## config.mk

```make
export PLATFORM = ihp-sg13g2
export DESIGN_NAME = multicycle_ctrl
export DESIGN_NICKNAME = d
export VERILOG_FILES = /design/src/rtl/multicycle_pkg.sv /design/src/rtl/multicycle_ctrl_alu_decoder.sv /design/src/rtl/multicycle_ctrl.sv
export SDC_FILE = /design/constraint.sdc
export NUM_CORES = 1
export LEC_CHECK = 0
export BUFFER_PORTS_ARGS = -buffer_cell sg13g2_buf_2
export CELL_PAD_IN_SITES_DETAIL_PLACEMENT = 0
export CELL_PAD_IN_SITES_GLOBAL_PLACEMENT = 1
export CORE_AREA = 25 25 119 122
export DETAILED_ROUTE_END_ITERATION = 16
export DIE_AREA = 0 0 144 147
export PLACE_DENSITY = 0.8
export RECOVER_POWER = 50
export SLEW_MARGIN = 20
export SYNTH_ARGS = -nofsm -noshare
export SYNTH_HDL_FRONTEND = slang
export SYNTH_SLANG_ARGS = --single-unit
export TNS_END_PERCENT = 50
```

## constraint.sdc

```tcl
create_clock -name clk -period 1.5 [get_ports clk]
set_input_delay 0.15 -clock clk [delete_from_list [all_inputs] [get_ports clk]]
set_output_delay 0.15 -clock clk [all_outputs]
set_load 0.01 [all_outputs]
```

## src/rtl/multicycle_pkg.sv

```systemverilog
// Shared types and encodings for the multicycle RV32I control FSM.
// Holds the state enum, opcode constants, datapath select encodings and the registered control word.
package multicycle_pkg;

  typedef enum logic [3:0] {
    S_FETCH,
    S_DECODE,
    S_MEMADR,
    S_MEMRD,
    S_MEMWB,
    S_MEMWR,
    S_EXECR,
    S_EXECI,
    S_ALUWB,
    S_BEQ,
    S_JAL,
    S_HALT
  } state_e;

  localparam logic [6:0] OP_LW  = 7'b0000011;
  localparam logic [6:0] OP_SW  = 7'b0100011;
  localparam logic [6:0] OP_R   = 7'b0110011;
  localparam logic [6:0] OP_I   = 7'b0010011;
  localparam logic [6:0] OP_BEQ = 7'b1100011;
  localparam logic [6:0] OP_JAL = 7'b1101111;

  typedef enum logic [2:0] {
    ALU_ADD = 3'b000,
    ALU_SUB = 3'b001,
    ALU_AND = 3'b010,
    ALU_OR  = 3'b011,
    ALU_SLT = 3'b101
  } alucontrol_e;

  typedef enum logic [1:0] {
    IMM_I = 2'b00,
    IMM_S = 2'b01,
    IMM_B = 2'b10,
    IMM_J = 2'b11
  } immsrc_e;

  // How the ALU decoder interprets funct3/funct7b5 in a given state.
  typedef enum logic [1:0] {
    ALUOP_ADD   = 2'b00,
    ALUOP_SUB   = 2'b01,
    ALUOP_RTYPE = 2'b10,
    ALUOP_ITYPE = 2'b11
  } aluop_e;

  localparam logic [1:0] SRCA_PC    = 2'b00;
  localparam logic [1:0] SRCA_OLDPC = 2'b01;
  localparam logic [1:0] SRCA_RS1   = 2'b10;

  localparam logic [1:0] SRCB_RS2  = 2'b00;
  localparam logic [1:0] SRCB_IMM  = 2'b01;
  localparam logic [1:0] SRCB_FOUR = 2'b10;

  localparam logic [1:0] RES_ALUOUT    = 2'b00;
  localparam logic [1:0] RES_MEMDATA   = 2'b01;
  localparam logic [1:0] RES_ALURESULT = 2'b10;

  // Control word registered alongside the state; is_fetch/is_beq/pc_jump
  // qualify the few outputs that also depend on same-cycle inputs.
  typedef struct packed {
    logic        mem_req;
    logic        memwrite;
    logic        adrsrc;
    logic        regwrite;
    logic        is_fetch;
    logic        is_beq;
    logic        pc_jump;
    logic [1:0]  memtoreg;
    logic [1:0]  alusrca;
    logic [1:0]  alusrcb;
    immsrc_e     immsrc;
    alucontrol_e alucontrol;
    logic        alu_illegal;
    logic        halted;
  } ctrl_t;

  function automatic logic is_wait_state(input state_e s);
    return (s == S_FETCH) || (s == S_MEMRD) || (s == S_MEMWR);
  endfunction

endpackage

```

## src/rtl/multicycle_ctrl_alu_decoder.sv

```systemverilog
// Combinational ALU decoder: aluop/funct3/funct7b5 -> alucontrol, plus an
// illegal flag for funct3 values the datapath does not implement.
module alu_decoder
  import multicycle_pkg::*;
(
  input  aluop_e      aluop,
  input  logic [2:0]  funct3,
  input  logic        funct7b5,
  output alucontrol_e alucontrol,
  output logic        illegal
);

  // NOTE: every output gets a default before the case so no path leaves it unassigned (no latch).
  always_comb begin
    alucontrol = ALU_ADD;
    illegal    = 1'b0;
    unique case (aluop)
      ALUOP_ADD: alucontrol = ALU_ADD;
      ALUOP_SUB: alucontrol = ALU_SUB;
      default: begin
        unique case (funct3)
          3'b000:  alucontrol = (funct7b5 && aluop == ALUOP_RTYPE) ? ALU_SUB : ALU_ADD;
          3'b010:  alucontrol = ALU_SLT;
          3'b110:  alucontrol = ALU_OR;
          3'b111:  alucontrol = ALU_AND;
          default: illegal = 1'b1;
        endcase
      end
    endcase
  end

endmodule

```

## src/rtl/multicycle_ctrl.sv

```systemverilog
// Multicycle RV32I control FSM driving the datapath selects and a unified memory port.
// Optional performance counters are enabled by defining MC_CTRL_PERF_EN.
module multicycle_ctrl
  import multicycle_pkg::*;
#(
  parameter int MEM_TIMEOUT = 255
`ifdef MC_CTRL_PERF_EN
  ,
  parameter int PERF_W      = 32
`endif
) (
  input  logic       clk,
  input  logic       reset,
  input  logic [6:0] opcode,
  input  logic [2:0] funct3,
  input  logic       funct7b5,
  input  logic       zero,
  input  logic       mem_ready,
  output logic       mem_req,
  output logic       memwrite,
  output logic       adrsrc,
  output logic       irwrite,
  output logic       pcwrite,
  output logic       regwrite,
  output logic [1:0] memtoreg,
  output logic [1:0] alusrca,
  output logic [1:0] alusrcb,
  output logic [1:0] immsrc,
  output logic [2:0] alucontrol,
  output logic       halted
`ifdef MC_CTRL_PERF_EN
  ,
  output logic [PERF_W-1:0] perf_cycles,
  output logic [PERF_W-1:0] perf_instret
`endif
);

  localparam int TW = (MEM_TIMEOUT > 1) ? $clog2(MEM_TIMEOUT + 1) : 1;
  localparam logic [TW-1:0] TLAST = TW'((MEM_TIMEOUT > 0) ? MEM_TIMEOUT - 1 : 0);

  state_e        state, next_state;
  ctrl_t         ctrl, nxt;
  logic [TW-1:0] tcount;
  logic          mem_wait, timed_out;

  aluop_e        aluop;
  alucontrol_e   dec_alucontrol;
  logic          dec_illegal;

  assign mem_wait  = ctrl.mem_req & ~mem_ready;
  assign timed_out = (MEM_TIMEOUT != 0) && mem_wait && (tcount == TLAST);

  always_comb begin
    next_state = state;
    unique case (state)
      S_FETCH: begin
        if (timed_out)                      next_state = S_HALT;
        else if (ctrl.mem_req && mem_ready) next_state = S_DECODE;
      end
      S_DECODE: begin
        unique case (opcode)
          OP_LW, OP_SW: next_state = S_MEMADR;
          OP_R:         next_state = S_EXECR;
          OP_I:         next_state = S_EXECI;
          OP_BEQ:       next_state = S_BEQ;
          OP_JAL:       next_state = S_JAL;
          default:      next_state = S_HALT;
        endcase
      end
      S_MEMADR: next_state = (opcode == OP_SW) ? S_MEMWR : S_MEMRD;
      S_MEMRD: begin
        if (timed_out)                      next_state = S_HALT;
        else if (ctrl.mem_req && mem_ready) next_state = S_MEMWB;
      end
      S_MEMWR: begin
        if (timed_out)                      next_state = S_HALT;
        else if (ctrl.mem_req && mem_ready) next_state = S_FETCH;
      end
      S_EXECR, S_EXECI: next_state = ctrl.alu_illegal ? S_HALT : S_ALUWB;
      S_JAL:            next_state = S_ALUWB;
      S_MEMWB, S_ALUWB, S_BEQ: next_state = S_FETCH;
      S_HALT:           next_state = S_HALT;
      default:          next_state = S_HALT;
    endcase
  end

  // The decoder sees the state being entered, so its result lands in the output register.
  always_comb begin
    unique case (next_state)
      S_EXECR: aluop = ALUOP_RTYPE;
      S_EXECI: aluop = ALUOP_ITYPE;
      S_BEQ:   aluop = ALUOP_SUB;
      default: aluop = ALUOP_ADD;
    endcase
  end

  alu_decoder u_alu_decoder (
    .aluop     (aluop),
    .funct3    (funct3),
    .funct7b5  (funct7b5),
    .alucontrol(dec_alucontrol),
    .illegal   (dec_illegal)
  );

  always_comb begin
    nxt             = '0;
    nxt.alucontrol  = dec_alucontrol;
    nxt.alu_illegal = dec_illegal;
    unique case (next_state)
      S_FETCH: begin
        nxt.mem_req  = 1'b1;
        nxt.is_fetch = 1'b1;
        nxt.alusrca  = SRCA_PC;
        nxt.alusrcb  = SRCB_FOUR;
        nxt.memtoreg = RES_ALURESULT;
      end
      S_DECODE: begin
        nxt.alusrca = SRCA_OLDPC;
        nxt.alusrcb = SRCB_IMM;
        nxt.immsrc  = IMM_B;
      end
      S_MEMADR: begin
        nxt.alusrca = SRCA_RS1;
        nxt.alusrcb = SRCB_IMM;
        nxt.immsrc  = (opcode == OP_SW) ? IMM_S : IMM_I;
      end
      S_MEMRD: begin
        nxt.mem_req = 1'b1;
        nxt.adrsrc  = 1'b1;
      end
      S_MEMWB: begin
        nxt.memtoreg = RES_MEMDATA;
        nxt.regwrite = 1'b1;
      end
      S_MEMWR: begin
        nxt.mem_req  = 1'b1;
        nxt.memwrite = 1'b1;
        nxt.adrsrc   = 1'b1;
      end
      S_EXECR, S_EXECI: begin
        nxt.alusrca = SRCA_RS1;
        nxt.alusrcb = (next_state == S_EXECI) ? SRCB_IMM : SRCB_RS2;
        nxt.immsrc  = IMM_I;
      end
      S_ALUWB: begin
        nxt.memtoreg = RES_ALUOUT;
        nxt.regwrite = 1'b1;
      end
      S_BEQ: begin
        nxt.alusrca  = SRCA_RS1;
        nxt.alusrcb  = SRCB_RS2;
        nxt.memtoreg = RES_ALUOUT;
        nxt.is_beq   = 1'b1;
      end
      S_JAL: begin
        nxt.alusrca  = SRCA_OLDPC;
        nxt.alusrcb  = SRCB_FOUR;
        nxt.memtoreg = RES_ALUOUT;
        nxt.pc_jump  = 1'b1;
      end
      S_HALT:  nxt.halted = 1'b1;
      default: nxt.halted = 1'b1;
    endcase
  end

  // Reset leaves the control word at zero while sitting in FETCH: the request
  // only rises after the first clock, and an in-flight access drops at once.
  // NOTE: state registers use non-blocking assignments so every flop samples pre-edge values.
  always_ff @(posedge clk or negedge reset) begin
    if (!reset) begin
      state  <= S_FETCH;
      ctrl   <= '0;
      tcount <= '0;
    end else begin
      state <= next_state;
      ctrl  <= nxt;
      if (is_wait_state(next_state) && (next_state != state)) tcount <= '0;
      else if (mem_wait)                                      tcount <= tcount + 1'b1;
    end
  end

  assign mem_req    = ctrl.mem_req;
  assign memwrite   = ctrl.memwrite;
  assign adrsrc     = ctrl.adrsrc;
  assign regwrite   = ctrl.regwrite;
  assign memtoreg   = ctrl.memtoreg;
  assign alusrca    = ctrl.alusrca;
  assign alusrcb    = ctrl.alusrcb;
  assign immsrc     = ctrl.immsrc;
  assign alucontrol = ctrl.alucontrol;
  assign halted     = ctrl.halted;
  assign irwrite    = ctrl.is_fetch & ctrl.mem_req & mem_ready;
  assign pcwrite    = (ctrl.is_fetch & ctrl.mem_req & mem_ready) | (ctrl.is_beq & zero) | ctrl.pc_jump;

`ifdef MC_CTRL_PERF_EN
  logic retire;
  assign retire = (next_state == S_FETCH) &&
                  ((state == S_MEMWB) || (state == S_MEMWR) || (state == S_ALUWB) || (state == S_BEQ));

  always_ff @(posedge clk or negedge reset) begin
    if (!reset) begin
      perf_cycles  <= '0;
      perf_instret <= '0;
    end else if (state != S_HALT) begin
      perf_cycles <= perf_cycles + 1'b1;
      if (retire) perf_instret <= perf_instret + 1'b1;
    end
  end
`endif

endmodule

```

* Word-level counts from Yosys, hierarchy flattened
Cells that the tools add are included.
** Word-level totals
- Register bits :: 32
- Logic and storage cells :: 109
- Input port bits :: 15
** Operators by class
- Equal/unequal tests :: 33
- Reduce and logical (&&, ||, !) cells :: 21
- Add/sub/neg operators :: 1
- Bitwise logic cells :: 7
- Mux-type cells :: 31
** Operator list (count)
- $eq 4x3->1 const B :: 8
- $pmux 4 s8 :: 1
- $eq 4x4->1 const B :: 6
- $mux 4 :: 6
- $pmux 4 s6 :: 1
- $pmux 4 s5 :: 1
- $eq 4x2->1 const B :: 4
- $mux 8 :: 2
- $eq 7x6->1 const B :: 2
- $eq 7x7->1 const B :: 2
- $mux 1 :: 13
- $pmux 3 s4 :: 1
- $reduce_or 2->1 :: 6
- $reduce_or 11->1 :: 1
- $add 8x1->8 const B :: 1
- $eq 4x1->1 const B :: 2
- $eq 8x8->1 const B :: 1
- $logic_not 4->1 :: 2
- $pmux 2 s2 :: 2
- $eq 7x2->1 const B :: 1
- $eq 7x5->1 const B :: 1
- $eq 3x3->1 const B :: 2
- $pmux 2 s3 :: 1
- $pmux 3 s2 :: 1
- 16 further kinds :: 25

* Depth between registers and ports, before layout
Gate-level depths: netlist of run 1.
- Depth after elaboration :: 12
- Depth in mapped cells :: 10

* Modules after synthesis
From an unflattened synthesis of run 1, not the netlist that was laid out.
** Second synthesis, totals
- Cells, all modules :: 200
- Area, all modules :: 3224.1 um^2
** By module, submodules not included
- multicycle_ctrl :: area an instance 3117.1 um^2, cells each 189, seq. area each 1518.7 um^2, times used 1
- alu_decoder :: area an instance 107.0 um^2, cells each 11, seq. area each 0.0 um^2, times used 1

* Worst setup path before layout of run 1
No wires, ideal clock.
- Kind :: reg-to-reg
- Start point :: reg ctrl (netlist bit mem_req)
- End point :: reg tcount[1]
- Library setup time :: 0.117 ns
- Arrival :: 1.305 ns
- Slack :: 0.078 ns
- Cell stages (with the launch flop) :: 10
- Cells stage by stage :: dfrbpq_1 > nand2b_2 > or4_1 > nor4_1 > or4_1 > buf_4 > nand4_1 > buf_2 > a221oi_1 > a21o_1
** On the way
- Longest elaborated chain between the ends :: 9
- Elaborated cells between the ends (all ways) :: 19
- Classes of those cells :: eq/ne (3); mux (8); bitwise (1); reduce/logical (7)
** Ends and longest elaborated chain
- start, declared :: line multicycle_ctrl.sv:42 : ctrl_t ctrl, nxt;
- start signal, assigned :: line multicycle_ctrl.sv:176 : ctrl <= nxt;
- $logic_and 1x1->1 / $and 1x1->1 (equally long branches)
- $mux 4, or another cell as far along :: line multicycle_ctrl.sv:77 : else if (ctrl.mem_req && mem_ready) next_state = S_FETCH;
- $mux 4 (on tied branches) :: line multicycle_ctrl.sv:76, multicycle_ctrl.sv:57, multicycle_ctrl.sv:72
- $pmux 4 s8 * :: line multicycle_ctrl.sv:55 : unique case (state)
- named net next_state[0] :: line multicycle_ctrl.sv:41 : state_e state, next_state;
- $eq 4x2->1 / $logic_not 4->1 (equally long branches) :: line multicycle_pkg.sv:82 : return (s == S_FETCH) || (s == S_MEMRD) || (s == S_MEMWR);
- $logic_or 1x1->1 (2 in series) :: line multicycle_pkg.sv:82
- $logic_and 1x1->1 * :: line multicycle_ctrl.sv:177 : if (is_wait_state(next_state) && (next_state != state)) tcount <= '0;
- $mux 8 / $reduce_bool 2->1 (equally long branches)
- end signal, assigned :: line multicycle_ctrl.sv:178 : else if (mem_wait) tcount <= tcount + 1'b1;
- end, declared :: line multicycle_ctrl.sv:43 : logic [TW-1:0] tcount;
The timed path passes the listed nets; every way through them passes the cells marked *.
A chain may end at the register's enable or synchronous reset.

==> results of run 1 <==
[registers in the layout, summed over array words and instances, names as in the netlist]
register,count
mem_req,1
state,4
halted,1
memtoreg,1
regwrite,1
ctrl,4
tcount,8
adrsrc,1
immsrc,2
alusrca,2
alucontrol,3
alusrcb,2
memwrite,1
[cells in the final DEF, fill, tap and decap left out, types with 2 or more instances in the layout]
cell	Yosys	routed
inv_1	12	9
a21o_1	12	12
nand2b_1	3	2
buf_4	1	14
nand4_1	2	2
nand2b_2	2	3
inv_2	0	4
a22oi_1	5	5
or2_1	6	5
nor4_1	8	6
buf_1	15	68
a221oi_1	12	12
dfrbpq_1	31	23
nand3_1	5	5
dfrbpq_2	0	8
xor2_1	4	4
nor4_2	2	4
nor2b_1	5	4
nand2_2	1	7
nor3_1	10	9
nand2_1	23	17
nor2_1	11	10
buf_2	7	41
nand3b_1	3	3
buf_8	0	12
mux2_1	2	2
and2_1	7	7
or4_1	4	4
a21oi_1	14	14
nor2_2	1	2
o21ai_1	7	7
xnor2_1	5	5
[layer usage]
layer,vias to the layer above,GRT usage
Metal5,-,0
Metal4,2,0.00347
Metal3,70,0.0697
Metal2,877,0.136
Metal1,1042,-
[per-stage QoR]
step	util	area, µm²
global placement	0.466	4100
global route	0.532	4680
finish	0.532	4680
detailed placement	0.466	4100
CTS	0.488	4290
floorplan	-	3420
[repair_timing]
action,in CTS,in global routing
pin swaps,3,17
gates cloned,0,0
resized for setup,3,53
setup buffers,5,18
endpoints found under the setup margin,12,21
[worst min-delay path by stage]
stage / start / end / cells after the start
3_3_place_gp: funct3[0] / alucontrol[2] / 2
3_5_place_dp: funct3[0] / alucontrol[2] / 2
5_1_grt: funct3[0] / alucontrol[2] / 2
4_1_cts: funct3[0] / alucontrol[2] / 2
2_1_floorplan: funct3[0] / alucontrol[2] / 1
6_report: funct3[0] / alucontrol[2] / 2
[area by class of cell]
type	count	area [µm²]
Inverter	12	72.6
Multi-Input combinational cell	157	1720
Sequential cell	31	1530
Timing Repair Buffer	126	1220
Fill cell	536	4120
Clock inverter	1	5.44
Clock buffer	9	131
[cell usage after synthesis, types with 3 or more instances]
library cell  number
nor2_1            11
nand2b_1           3
nor3_1            10
a221oi_1          12
a22oi_1            5
or2_1              6
a21oi_1           14
a21o_1            12
dfrbpq_1          31
nand3_1            5
nand2_1           23
nor2b_1            5
nor4_1             8
buf_2              7
inv_1             12
and2_1             7
xor2_1             4
nand3b_1           3
xnor2_1            5
buf_1             15
or4_1              4
o21ai_1            7
[kinds of logic (layout without fill, tap and decap cells)]
family                    after synthesis  after routing  share of synthesized area
muxes                                   2              2                     0.0106
xor gates and xnor gates                9              9                     0.0382
and+or+nand+nor                        96             96                      0.267
DFF                                    31             31                      0.444
AOI/OAI and AO/OA                      50             50                      0.167
buffers and inverters                  35            148                     0.0737
[where the power goes]
group | switching [mW] | internal (mW)
Combinational | 1.11 | 1.06
Clock | 0.185 | 0.221
Sequential | 0.0669 | 1.44
Total | 1.36 | 2.71
[critical path, stage by stage, from the launching register on]
cell and delay [ns]:
dfrbpq_2 0.21, buf_8 0.09, buf_8 0.07, or2_1 0.12
a221oi_1 0.14, buf_2 0.12, and4_1 0.17, mux2_1 0.12
nand2_2 0.13, buf_2 0.12, nand2_2 0.03
==> qor.yml, run 1 <==
tap_cells: 0
ir_drop_mv: 7.80
synth_top_area_frac: 0.444
synth_area_leaders: "dfrbpq_1 (44%), a221oi_1 (5.1%), nand2_1 (4.9%)"
worst_slack_ns: 0.0450
yosys_warnings: 1
fin_skew_ns: 0.00342
ys_ff_latch: 31
synth.cell_area_um2: 3420
fin_crit_ns: 1.45
crit_required_ns: 1.60
finalSetupViolCount: 0
end_kind: "flip-flop"
crit_end: "mem_req"
power_mw: 4.07
slew_viol_final: 0
crit_type: "reg2reg"
clock_latency_ns: 0.22
start_kind: "flip-flop"
grt_overflow_total: 0
r2r-end: "mem_req"
wl_metal2_um: 4690
critPathArrivalTime_ns: 1.56
dr.max_layer_used: "Metal5"
gp_congestion: 0.471
grt_pass1_wl_um: 11700
clock_sinks: 31
synth_top_cell_by_area: "dfrbpq_1"
drt_iter0_drc: 172
dpl.hpwl_um: 6100
area_growth_pct: 36.7
cts-root-buf: "buf_4"
cp-startpoint: "state[2]"
final_cells: 336
reg2reg_slack_ns: 0.05
route.detailed.drc: 0
cts_buffers: 9
grt_max_degree: 9
dp_slack_ns: -0.170
wl_um: 8120
power.density_nw_per_um2: 870
wl_per_cell_um: 24.2
dr.pass1.iters: 4
setup_tns_ns: 0
fp-row-count: 25
fmax_ghz: 0.687
die_area_um2: 21200
route.metal3.wl_um: 2970
relSlewSlack: 0.907
syn_nets: 238
dr_wl_metal4_um: 439
whs_ns: 0.0767
core_area_um2: 8800
start_util: 0.389
cts_hold_buf: 0
diodes: 0
cts_tree: "built"
drv_fanout: 0
ff2ff_path_depth: 10
die_h_um: 147
synth.avg_cell_area_um2: 15.3
period_share: 0.970
hold_class: "in2reg"
num_io_pins: 33
drive_gt1_frac: 0.292
ys_types: 32
track_usage: 0.0501
synthCells: 223
run_status: "complete, no violations"
crit_fanout: 8
ant_nets: 0
tightest_slew_ns: 0.234
synthFlopType: "dfrbpq_1"
antenna_found_initial: 0
dp.cells: 303
vias: 1991
yosysSeqAreaShare: 0.444
maxCapViolations: 0
rsz0062_at_grt: "true"
fin_nets: 352
htreeDepth: 3
power_leakage_nw: 281
rr_startpoint: "state[2]"
port_buffers: 32
grt_pass1_vias: 1864
die_width_um: 144
drt-vias-per-instance: 5.93
finalHoldViolCount: 0
clk_pin_slew_worst_paths_ns: 0.04
clock_path_buffers: 2
No activity file was read; power rests on OpenSTA's default activity.
==> inputs of run 2 (changes only) <==
--- a/config.mk
+++ b/config.mk
@@ -8,9 +8,9 @@
 export BUFFER_PORTS_ARGS = -buffer_cell sg13g2_buf_2
 export CELL_PAD_IN_SITES_DETAIL_PLACEMENT = 0
 export CELL_PAD_IN_SITES_GLOBAL_PLACEMENT = 1
-export CORE_AREA = 25 25 119 122
+export CORE_AREA = 25 25 137 107
 export DETAILED_ROUTE_END_ITERATION = 16
-export DIE_AREA = 0 0 144 147
+export DIE_AREA = 0 0 162 132
 export PLACE_DENSITY = 0.8
 export RECOVER_POWER = 50
 export SLEW_MARGIN = 20
==> qor.yml, run 2 (synthesized netlist as in run 1, its figures left out) <==
run_status: "complete, no violations"
gp_congestion: 0.519  # +10%
crit_required_ns: 1.60  # about the same
drive_gt1_frac: 0.258  # -0.0333
final_cells: 298  # -11%
reg2reg_slack_ns: 0.03  # -0.02 ns
diodes: 0  # unchanged
wl_per_cell_um: 24.7  # +2.0%
power_mw: 3.80  # -6.7%
top_regs: "tcount (8), ctrl (4), state (4)"
power_leakage_nw: 307  # +8.9%
crit_slowest_cell: "dfrbpq_1"
die_area_um2: 21400  # +1.0%
drt_iter0_drc: 123  # -28%
slew_viol_final: 0  # unchanged
ir_drop_mv: 8.74  # +12%
antenna_found_initial: 0  # unchanged
dpl.hpwl_um: 5770  # -5.5%
dr.pass1.iters: 4  # unchanged
relSlewSlack: 0.916  # +0.00968
ant_nets: 0  # unchanged
maxCapViolations: 0  # unchanged
grt_overflow_total: 0  # unchanged
whs_path_depth: 2  # unchanged
p_comb_frac: 0.492  # -0.039
grt_pass1_vias: 1852  # -0.64%
htreeDepth: 3  # unchanged
power.density_nw_per_um2: 893  # +2.6%
die_width_um: 162  # +13%
fmax_ghz: 0.680  # -1.1%
cts_tree: "built"
core_area_um2: 8840  # +0.45%
crit_fanout: 8  # unchanged
p_sw_mw: 1.28  # -5.8%
dp.cells: 281  # -7.3%
final_cell_mix: "buf_1 (42), buf_2 (37), dfrbpq_1 (25)"
multi_input_comb_area_um2: 1700  # -1.2%
rr_startpoint: "state[3]"
area_growth_pct: 24.3
num_io_pins: 33  # unchanged
rsz0062_at_grt: "true"
swShare: 0.337  # +0.00300
intPower_mw: 2.52  # -7.1%
crit_type: "reg2reg"
finalSetupViolCount: 0  # unchanged
fin_crit_ns: 1.47  # +0.0156 ns
finalHoldViolCount: 0  # unchanged
track_usage: 0.0470  # -0.00303
slowest_delay_ns: 0.23  # +0.02 ns
cts_buffers: 9  # unchanged
clock_sinks: 31  # unchanged
drv_fanout: 0  # unchanged
fp-row-count: 21  # -16%
r2r-end: "mem_req"
port_buffers: 32  # unchanged
clock_path_buffers: 2  # unchanged
fin_nets: 314  # -11%
regMostFlops: "tcount"
period_share: 0.980  # +0.0104
tightest_slew_ns: 0.210  # -0.0243 ns
hold_class: "in2reg"
die_h_um: 132  # -10%
wl_um: 7350  # -9.5%
worst-path-buf-inv: 2  # -2
min_from: "funct3[0]"
power_frac_clock: 0.107  # +0.007
register_area_um2: 1530  # -0.24%
grt_pass1_wl_um: 11300  # -3.4%
start_util: 0.387  # -0.00176
min_to: "alucontrol[2]"
ff2ff_path_depth: 9  # -1
drt-vias-per-instance: 5.96  # +0.52%
largest_reg_flops: 8  # unchanged
seq_power_share: 0.401  # +0.032
tap_cells: 0  # unchanged
cts-root-buf: "buf_4"
critPathArrivalTime_ns: 1.58  # +0.02 ns
grt_max_degree: 9  # unchanged
nFillCells: 537  # +0.19%
path_delay_family: "simple AND/OR/NAND/NOR gates"
clock_latency_ns: 0.22  # about the same
final_common_cell: "buf_1"
clk_pin_slew_worst_paths_ns: 0.04  # about the same
cts_hold_buf: 0  # unchanged
end_kind: "flip-flop"
route.detailed.drc: 0  # unchanged
start_kind: "flip-flop"
fin_skew_ns: 0.00475  # +0.00132 ns
path_cells: "or2_1 -> buf_1 -> nor3_1 -> o21ai_1 -> nand3_1 -> mux2_1 -> nand2_2 -> buf_2 -> nand2_1"
vias: 1775  # -11%
==> run 2: changes by cell type in the layout (fill, tap and decap cells not counted), sizes merged <==
| cell | before | now |
|---|---|---|
| buf | 135 | 97 |
==> run 2: power by group through the flow <==
stage	Clock, mW	Combinational, mW	Sequential [mW]
final	0.406	1.87	1.52
after global routing	0.455	2.04	1.54
after CTS	0.422	1.72	1.52
after detailed placement	0	1.69	1.53
after global placement	0	1.67	1.52
after floorplan	0	1.04	1.49
==> run 2: layout make-up <==
class	count	share of cell area
clock buffer	9	0.0307
clock inverter	1	0.00128
inverter	12	0.0158
multi-input combinational	157	0.399
sequential	31	0.359
timing repair buffer	88	0.194
==> run 2: worst max path at each step <==
stage                   start   endpoint  cells past startpoint
global placement    opcode[4]  immsrc[0]                     10
detailed placement  opcode[2]  immsrc[0]                     10
finish               state[3]    mem_req                      9
global route         state[0]    mem_req                      9
CTS                  state[2]    mem_req                     10
floorplan             mem_req  tcount[1]                      9
==> run 2: what timing repair did <==
action                                 CTS  global route
endpoints found under the hold margin    0             0
setup buffers                            3             4
resized for setup                        6            21
setup endpoints to repair               13            16
pin swaps                                2            12
cloned                                   0             0
==> run 2: worst register-to-register path: cells and delay by family, from the launching register on <==
family	cells	stage delay (ns)
simple gates	5	0.57
buf+inv	2	0.27
flops	1	0.23
mux	1	0.21
compound gates	1	0.07
==> run 2: layer usage <==
layer	GRT usage	wire length (µm)
Metal2	0.109	3770
Metal3	0.0817	3500
Metal4	0	86
Metal5	0	0
==> run 2: stage by stage <==
stage / hold slack [ns] / utilization / setup WS, ns / cell area (µm²) / TNS (ns)
after global placement: 0.300 / 0.448 / -0.0563 / 3960 / -0.156
after floorplan: 0.209 / - / 0.0785 / 3420 / 0
after detailed placement: 0.301 / 0.448 / -0.0584 / 3960 / -0.129
after CTS: 0.0623 / 0.468 / -0.00994 / 4130 / -0.00994
final: 0.0736 / 0.481 / 0.0294 / 4250 / 0
after global routing: 0.0577 / 0.481 / -0.0810 / 4250 / -0.567
==> inputs of run 3 (changes only) <==
--- a/config.mk
+++ b/config.mk
@@ -8,11 +8,11 @@
 export BUFFER_PORTS_ARGS = -buffer_cell sg13g2_buf_2
 export CELL_PAD_IN_SITES_DETAIL_PLACEMENT = 0
 export CELL_PAD_IN_SITES_GLOBAL_PLACEMENT = 1
-export CORE_AREA = 25 25 137 107
+export CORE_AREA = 25 25 145 112
 export DETAILED_ROUTE_END_ITERATION = 16
-export DIE_AREA = 0 0 162 132
-export PLACE_DENSITY = 0.8
-export RECOVER_POWER = 50
+export DIE_AREA = 0 0 170 137
+export PLACE_DENSITY = 0.72
+export RECOVER_POWER = 100
 export SLEW_MARGIN = 20
 export SYNTH_ARGS = -nofsm -noshare
 export SYNTH_HDL_FRONTEND = slang
==> constraint.sdc (replaced) <==
create_clock -name clk -period 1.5 [get_ports clk]
set_input_delay 0.15 -clock clk [delete_from_list [all_inputs] [get_ports clk]]
set_output_delay 0.15 -clock clk [all_outputs]
set_load 0.005 [all_outputs]
==> qor.yml, run 3 (synthesized netlist as in run 1, its figures left out) <==
worst_slack_ns: -0.00504  # -0.0345 ns
path_delay_family: "simple AND/OR/NAND/NOR gates"
htreeDepth: 3  # unchanged
finalHoldViolCount: 0  # unchanged
vias: 1938  # +9.2%
power.density_nw_per_um2: 891  # -0.19%
regMostFlops: "tcount"
area_growth_pct: 31.4
grt_pass1_wl_um: 12800  # +13%
whs_ns: 0.0621  # -0.0115 ns
cpMostUsedCell: "buf_8"
ant_nets: 0  # unchanged
rsz0062_at_grt: "true"
grt_pass1_vias: 2051  # +11%
wl_um: 8050  # +9.5%
clk_pin_slew_worst_paths_ns: 0.04  # about the same
die_area_um2: 23300  # +8.9%
route.metal3.wl_um: 3730  # +6.6%
crit_fanout: 8  # unchanged
slew_viol_final: 0  # unchanged
wl_metal2_um: 4210  # +12%
clock_sinks: 31  # unchanged
final_cells: 329  # +10%
gp_congestion: 0.512  # -1.4%
final_core_util: 0.453  # -0.0288
critPathArrivalTime_ns: 1.62  # +0.04 ns
crit_required_ns: 1.61  # about the same
top_regs: "tcount (8), ctrl (4), state (4)"
ir_drop_mv: 16.4  # +88%
tap_cells: 0  # unchanged
setup_tns_ns: -0.00504  # -0.00504 ns
cts_buffers: 9  # unchanged
antenna_found_initial: 0  # unchanged
power_leakage_nw: 357  # +17%
grt_max_degree: 9  # unchanged
num_io_pins: 33  # unchanged
port_buffers: 32  # unchanged
cts_hold_buf: 0  # unchanged
drv_fanout: 0  # unchanged
final_common_cell: "buf_1"
fin_nets: 345  # +9.9%
dr.pass1.iters: 4  # unchanged
dr.max_layer_used: "Metal4"
drt_iter0_drc: 118  # -4.1%
fp-row-count: 22  # +4.8%
fmax_ghz: 0.664  # -2.3%
final_cell_mix: "buf_1 (86), dfrbpq_1 (25), buf_2 (23)"
rr_startpoint: "state[2]"
ff2ff_path_depth: 9  # unchanged
die_width_um: 170  # +4.9%
crit_slowest_cell: "or4_1"
diodes: 0  # unchanged
run_status: "complete, but fails checks"
route.detailed.drc: 0  # unchanged
fin_crit_ns: 1.51  # +0.0345 ns
dp.cells: 307  # +9.3%
min_from: "funct3[0]"
worst-path-buf-inv: 2  # unchanged
min_to: "alucontrol[2]"
tightest_slew_ns: 0.266  # +0.0557 ns
dr_wl_metal4_um: 106  # +23%
end_kind: "flip-flop"
cp-startpoint: "state[2]"
wl_per_cell_um: 24.5  # -0.83%
core_area_um2: 9940  # +12%
track_usage: 0.0482  # +0.00113
cts_tree: "built"
r2r-end: "tcount[2]"
fin_skew_ns: 0.00344  # -0.00131 ns
cts-root-buf: "buf_4"
maxCapViolations: 0  # unchanged
nFillCells: 635  # +18%
finalSetupViolCount: 1  # +1
slowest_delay_ns: 0.29  # +0.06 ns
clock_latency_ns: 0.22  # about the same
relSlewSlack: 0.894  # -0.0222
grt_overflow_total: 0  # unchanged
whs_path_depth: 2  # unchanged
drt-vias-per-instance: 5.89  # -1.1%
start_kind: "flip-flop"
clock_path_buffers: 2  # unchanged
largest_reg_flops: 8  # unchanged
drive_gt1_frac: 0.195  # -0.0639
violations: "setup timing"
path_cells: "buf_8 -> nor2b_2 -> a22oi_1 -> nor2_1 -> or4_1 -> nand3b_1 -> buf_8 -> a221oi_1 -> a21o_1"
crit_type: "reg2reg"
hold_class: "in2reg"
die_h_um: 137  # +3.8%
reg2reg_slack_ns: -0.005  # -0.03 ns
start_util: 0.344  # -0.0428
dpl.hpwl_um: 6340  # +9.8%
period_share: 1.00  # +0.0230
run 3: final cells by class:
type / instances / area, µm² / share of cell area
clock inverter: 1 / 5.44 / 0.00121
timing repair buffer: 119 / 1070 / 0.238
clock buffer: 9 / 131 / 0.0290
multi-input combinational: 157 / 1690 / 0.377
inverter: 12 / 65.3 / 0.0145
sequential: 31 / 1530 / 0.340
run 3: what timing repair did:
action | CTS | global route
setup endpoints to repair | 18 | 19
setup buffers | 4 | 8
pin swaps | 4 | 17
endpoints found under the hold margin | 0 | 0
resized for setup | 6 | 18
run 3: report_power, final:
part           internal, mW  switching [mW]
logic                  1.01            1.07
clock network         0.221           0.188
registers              1.44          0.0840
total                  2.67            1.34
run 3: worst max-delay path by stage:
stage | cells after the start | to | slack, ns
after floorplan | 9 | tcount[1] | 0.09
after global placement | 9 | mem_req | -0.09
after detailed placement | 8 | tcount[5] | -0.1
after CTS | 8 | tcount[2] | 0.001
after global routing | 10 | tcount[4] | -0.12
final | 9 | tcount[2] | -0.005
run 3: per-layer routing:
layer,track usage,vias to the layer above
Metal5,0,-
Metal2,0.114,897
Metal4,0,0
Metal1,-,1015
Metal3,0.0819,26
run 3: metrics by stage:
step	total power, mW	area [µm²]	setup slack [ns]
after floorplan	2.51	3420	0.0941
after global routing	4.27	4500	-0.117
after CTS	3.86	4380	0.00150
after detailed placement	3.39	4190	-0.0950
after global placement	3.38	4190	-0.0933
final	4.01	4500	-0.00504
